## config.mk

```make
export PLATFORM = asap7
export DESIGN_NAME = dct_core_arbiter
export DESIGN_NICKNAME = d
export VERILOG_FILES = /design/src/rtl/dct_pkg.sv /design/src/rtl/dct_tag_fifo.sv /design/src/rtl/dct_core_arbiter.sv
export SDC_FILE = /design/constraint.sdc
export NUM_CORES = 1
export LEC_CHECK = 0
export ABC_AREA = 1
export BUFFER_PORTS_ARGS = -buffer_cell BUFx2_ASAP7_75t_R
export CORE_AREA = 1.2 1.2 60.1 60.3
export CORNER = WC
export DETAILED_ROUTE_END_ITERATION = 12
export DIE_AREA = 0 0 61.3 61.5
export GPL_ROUTABILITY_DRIVEN = 0
export HOLD_SLACK_MARGIN = 6.0
export PLACE_DENSITY_LB_ADDON = 0.12
export SLEW_MARGIN = 20
export SYNTH_ARGS = -nofsm -noshare
export SYNTH_HDL_FRONTEND = slang
export SYNTH_SLANG_ARGS = --single-unit
```

## constraint.sdc

```tcl
# times in ps, capacitances in fF
create_clock -name clk -period 665 [get_ports clk]
set_input_delay 33.25 -clock clk [delete_from_list [all_inputs] [get_ports clk]]
set_output_delay 33.25 -clock clk [all_outputs]
set_load 2 [all_outputs]
```

## src/rtl/dct_pkg.sv

```systemverilog
// dct_pkg: shared dct vector geometry and tag sizing helper
package dct_pkg;
    localparam int dct_data_width = 256;
    localparam int dct_lane_width = 32;
    localparam int dct_num_req    = 4;
    function automatic int dct_tag_bits(input int n);
        return (n > 1) ? $clog2(n) : 1;
    endfunction
    localparam int dct_tag_width = dct_tag_bits(dct_num_req);
endpackage

```

## src/rtl/dct_tag_fifo.sv

```systemverilog
// dct_tag_fifo: in-order requester tags for vectors in flight inside the core
module dct_tag_fifo #(
    parameter int depth = 4,
    parameter int width = 2
) (
    input  logic                         clk,
    input  logic                         rstn,
    input  logic                         push,
    input  logic                         pop,
    input  logic [width-1:0]             din,
    output logic [width-1:0]             dout,
    output logic [$clog2(depth+1)-1:0]   count
);
    localparam int pw = (depth > 1) ? $clog2(depth) : 1;
    localparam int cw = $clog2(depth + 1);

    logic [width-1:0] mem [depth];
    logic [pw-1:0]    wp, rp;
    logic             do_push, do_pop;

    assign do_push = push && (count != cw'(depth));
    assign do_pop  = pop && (count != '0);
    assign dout    = mem[rp];

    // tag storage needs no reset; validity is tracked by count
    always_ff @(posedge clk) begin
        if (do_push) mem[wp] <= din;
    end

    // pointers wrap at depth; simultaneous push and pop leave count unchanged
    always_ff @(posedge clk or negedge rstn) begin
        if (!rstn) begin
            wp    <= '0;
            rp    <= '0;
            count <= '0;
        end else begin
            if (do_push) wp <= (wp == pw'(depth - 1)) ? '0 : wp + 1'b1;
            if (do_pop)  rp <= (rp == pw'(depth - 1)) ? '0 : rp + 1'b1;
            count <= count + cw'(do_push) - cw'(do_pop);
        end
    end
endmodule

```

## src/rtl/dct_core_arbiter.sv

```systemverilog
// dct_core_arbiter: round-robin sharing of one dct core, results routed back by tag
module dct_core_arbiter
    import dct_pkg::*;
#(
    parameter int data_width = dct_data_width,
    parameter int num_req    = dct_num_req,
    parameter int max_out    = 4
) (
    input  logic                          clk,
    input  logic                          rstn,
    input  logic [num_req*data_width-1:0] req_i_data,
    input  logic [num_req-1:0]            req_i_valid,
    output logic [num_req-1:0]            req_o_ready,
    output logic [data_width-1:0]         req_o_data,
    output logic [num_req-1:0]            req_o_valid,
    input  logic [num_req-1:0]            req_i_ready,
    output logic [data_width-1:0]         core_i_data,
    output logic                          core_i_valid,
    input  logic                          core_o_ready,
    input  logic [data_width-1:0]         core_o_data,
    input  logic                          core_o_valid,
    output logic                          core_i_ready,
    output logic                          err_orphan
);
    localparam int tw = dct_tag_bits(num_req);
    localparam int cw = $clog2(max_out + 1);

    logic [tw-1:0] rr_ptr, gnt, head;
    logic [cw-1:0] count;
    logic          found, accept, pop, empty;

    // round-robin search from rr_ptr; the nearest valid requester wins
    always_comb begin
        gnt   = '0;
        found = 1'b0;
        for (int i = num_req - 1; i >= 0; i--) begin
            if (req_i_valid[(int'(rr_ptr) + i) % num_req]) begin
                gnt   = tw'((int'(rr_ptr) + i) % num_req);
                found = 1'b1;
            end
        end
    end

    assign accept       = rstn && found && (!core_i_valid || core_o_ready) && (count < cw'(max_out));
    assign empty        = (count == '0);
    assign core_i_ready = !empty && req_i_ready[head];
    assign pop          = core_o_valid && core_i_ready;
    assign req_o_data   = core_o_data;
    assign err_orphan   = rstn && core_o_valid && empty;

    // one-hot ready to the granted requester, one-hot valid to the tag owner
    always_comb begin
        req_o_ready = '0;
        req_o_valid = '0;
        for (int k = 0; k < num_req; k++) begin
            req_o_ready[k] = accept && (gnt == tw'(k));
            req_o_valid[k] = core_o_valid && !empty && (head == tw'(k));
        end
    end

    // stage register drives the core directly and holds until the core takes it
    always_ff @(posedge clk or negedge rstn) begin
        if (!rstn) begin
            core_i_valid <= 1'b0;
            core_i_data  <= '0;
            rr_ptr       <= '0;
        end else if (accept) begin
            core_i_valid <= 1'b1;
            core_i_data  <= req_i_data[gnt*data_width +: data_width];
            rr_ptr       <= (gnt == tw'(num_req - 1)) ? '0 : gnt + 1'b1;
        end else if (core_o_ready) begin
            core_i_valid <= 1'b0;
        end
    end

    dct_tag_fifo #(.depth(max_out), .width(tw)) u_tag_fifo (
        .clk   (clk),
        .rstn  (rstn),
        .push  (accept),
        .pop   (pop),
        .din   (gnt),
        .dout  (head),
        .count (count)
    );
endmodule

```

==> run_results.csv <==
group,metric,value,unit
status,outcome,"finished clean",
finish,insertedDiodeCount,0,
detailed_routing,routedWlPerCell,3.21,µm
synth,synth_seq_cells,274,
global_route,use_m3,0.141,
synth,synthFlopType,"DFFASRHQNx1",
detailed_routing,viasPerCell,6.16,
clock_tree,cts_buffers,25,
pwr,pwr-share-seq,0.124,
pwr,pwr-share-comb,0.795,
sta,skew,18.4,ps
worst_setup_path,critPathLaunchType,"flop",
finish,ff_latch_area,103,µm²
clock_tree,cts.sinks,274,
global_route,busiest_layer,"M2",
sta,worst_slew_pin_slew,191,ps
floorplanning,die-area,0.00377,mm²
synth,synth_top_area_cell,"DFFASRHQNx1",
sta,max_freq,1560,MHz
global_route,grt_max_degree,46,
global_route,grt.overflow.total,0,
pwr,p_per_area,8880,mW/mm²
worst_setup_path,cp_max_fo,23,
sta,relSlewSlack,0.403,
floorplanning,num_io_pins,1815,
worst_setup_path,critPathRequiredTime,778,ps
synth,syn-instance-count,3819,
pwr,ir_drop,0.00260,V
global_route,grt_pass1_wl,34.5,mm
global_route,grt_usage,0.0802,
finish,drive_gt1_frac,0.615,
synth,synth_area,426,µm²
pwr,p_total,6.61,mW
global_route,grt_pass1_vias,43100,
pwr,p_int,3.26,mW
placed_design,dp_cells,5716,
worst_setup_path,rrSetupSlack,23,ps
placed_design,hpwl,22.0,mm
floorplanning,die_height,61.5,µm
pwr,netSwitchingFraction,0.505,
placed_design,place_area,534,µm²
synth,avgSynthCellArea,0.111,µm²
worst_hold_path,worstHoldPathType,"in2reg",
floorplanning,dieWidth,61.3,µm
sta,rsz0062_at_grt,"true",
clock_tree,cts.htree.levels,1,
synth,ys_top_cells_by_area,"DFFASRHQNx1, AOI21x1, NAND3x1",
worst_setup_path,r2r-start,"rr_ptr[0]",
detailed_routing,dr.pass1.iters,6,
worst_setup_path,cp-end-kind,"flop",
clock_tree,clk_latency,132,ps
worst_setup_path,worst_setup_path_startpoint,"rr_ptr[0]",
clock_tree,clockBufferDepth,3,
floorplanning,initial_core_util,0.123,
detailed_routing,post-route-drc-count,0,
sta,setup_viol,0,
worst_setup_path,setup.worst_path.end,"core_i_data[219]",
pwr,cellLeakagePower,8230,nW
worst_setup_path,path_class,"reg2reg",
finish,fill_cells,16700,
finish,area_growth,74.9,%
floorplanning,rows,218,
detailed_routing,routed_wl,26.8,mm
finish,design_area,745,µm²
worst_setup_path,crit_arrival,756,ps
synth,synth_top_area_frac,0.237,
run,timing.max_cap.violations,0,
sta,period_share,0.966,
clock_tree,tritoncts,"built",
sta,drv_slew,0,
worst_setup_path,worstReg2RegEnd,"core_i_data[219]",
detailed_routing,num_vias,51500,
clock_tree,clk_pin_slew,20,ps
global_route,grtUsagem4,0.0377,
synth,ys_types,28,
synth,ys_warn_count,1,
clock_tree,cts_root_buf,"BUFx16f",
sta,fin_crit,642,ps
pwr,p_sw,3.34,mW
detailed_routing,first_iter_violations,518,
detailed_routing,ant_nets,0,
finish,fin_cells,8359,
synth,ys_seq_area_frac,0.242,
sta,hold_violations,0,
worst_setup_path,reg2reg_depth,14,
global_route,grtUsagem2,0.175,
floorplanning,core_area,0.00346,mm²
placed_design,io_buffers,1302,
sta,whs,5.50,ps
synth,synthArstFlopShare,0.971,
finish,multiInputGateArea,245,µm²
finish,fin_nets,8978,
pwr,clkPwrFrac,0.081,
[metrics by stage]
step           setup TNS (ps)  setup slack, ps  utilization
6_report                    0             22.7        0.215
5_1_grt                  -316            -14.9        0.215
4_1_cts                 -34.5            -17.6        0.184
3_5_place_dp            -82.6            -11.2        0.154
3_3_place_gp             -260            -19.9        0.154
2_1_floorplan               0              103            -
[power by group through the flow]
stage,Clock (mW),Combinational [mW],Sequential [mW]
floorplan,0,3.54,0.799
global placement,0,4.72,0.832
detailed placement,0,4.71,0.831
CTS,0.555,5.07,0.824
global route,0.567,5.57,0.838
finish,0.535,5.25,0.823
[placed cells by master, fill, tap and decap left out, types with 22 or more instances in the layout]
| cell type | n |
|---|---|
| BUFx3 | 54 |
| DFFASRHQNx1 | 266 |
| NOR2x1 | 30 |
| AOI21x1 | 773 |
| TIEHIx1 | 266 |
| AND2x2 | 263 |
| BUFx2 | 3944 |
| BUFx12f | 29 |
| BUFx24 | 22 |
| AND3x1 | 264 |
| INVx1 | 795 |
| BUFx6f | 82 |
| OA21x2 | 260 |
| NAND3x1 | 254 |
| OAI21x1 | 273 |
[repair_timing]
| action | 4_1_cts | 5_1_grt |
|---|---|---|
| hold buffers | 1159 | 1394 |
| gates cloned | 0 | 4 |
| hold endpoints to repair | 349 | 257 |
| pin swaps | 10 | 12 |
| setup buffers | 28 | 16 |
| setup endpoints to repair | 19 | 261 |
[area by class of cell]
class / count / share of cell area
tie: 266 / 0.0156
tap: 656 / 0.0257
inverter: 799 / 0.0470
timing repair buffer: 4146 / 0.426
sequential: 274 / 0.139
multi-input combinational: 2173 / 0.329
clock inverter: 6 / 0.000764
clock buffer: 39 / 0.0174
[sequential cells by signal, indices dropped and copies added (netlist names)]
name	flops
core_i_valid	1
core_i_data	256
u_tag_fifo.rp	2
rr_ptr	2
u_tag_fifo.count	3
u_tag_fifo.wp	2
u_tag_fifo.mem	8
[worst min path at each step]
stage	startpoint	to	slack [ps]	cells after the start
after detailed placement	rstn	core_i_data[133]	55	1
after global routing	req_i_data[231]	core_i_data[231]	5	6
final	req_i_data[782]	core_i_data[14]	6	5
after floorplan	rstn	core_i_data[0]	5	0
after CTS	req_i_data[687]	core_i_data[175]	-91	5
after global placement	rstn	core_i_data[133]	54	1
[worst max-delay path, cell delays in order, from the launching register on]
cell and delay [ps]:
DFFASRHQNx1 92, BUFx6f 40, BUFx6f 29, AND2x2 37
NOR2x2 26, NOR2x2 22, NOR2x1 22, OAI21x1 25
NAND2x2 33, BUFx12f 34, BUFx3 44, BUFx4f 81
AOI21x1 43, AOI21x1 44, AOI21x1 24
[logic make-up after synthesis]
group / synth area share
compound gates: 0.352
fa+ha+maj: 0.000788
other cells: 0.000103
simple gates: 0.219
xor+xnor: 0.00226
buf+inv: 0.184
flops: 0.242
[metal layers]
layer | routed length (µm) | share of wire
M2 | 10700 | 0.40
M3 | 11500 | 0.43
M4 | 2390 | 0.089
M5 | 1750 | 0.065
M6 | 479 | 0.018
M7 | 23 | 0.00086
[synthesized netlist by cell type, types with 21 or more instances]
cell	number
AND2x2	265
AND3x1	265
AOI21x1	773
BUFx2	495
BUFx3	39
BUFx4	30
DFFASRHQNx1	266
INVx1	799
NAND2x1	21
NAND3x1	256
NOR2x1	35
OA21x2	260
OAI21x1	273
Note: power is estimated with default switching activity, not from simulation.
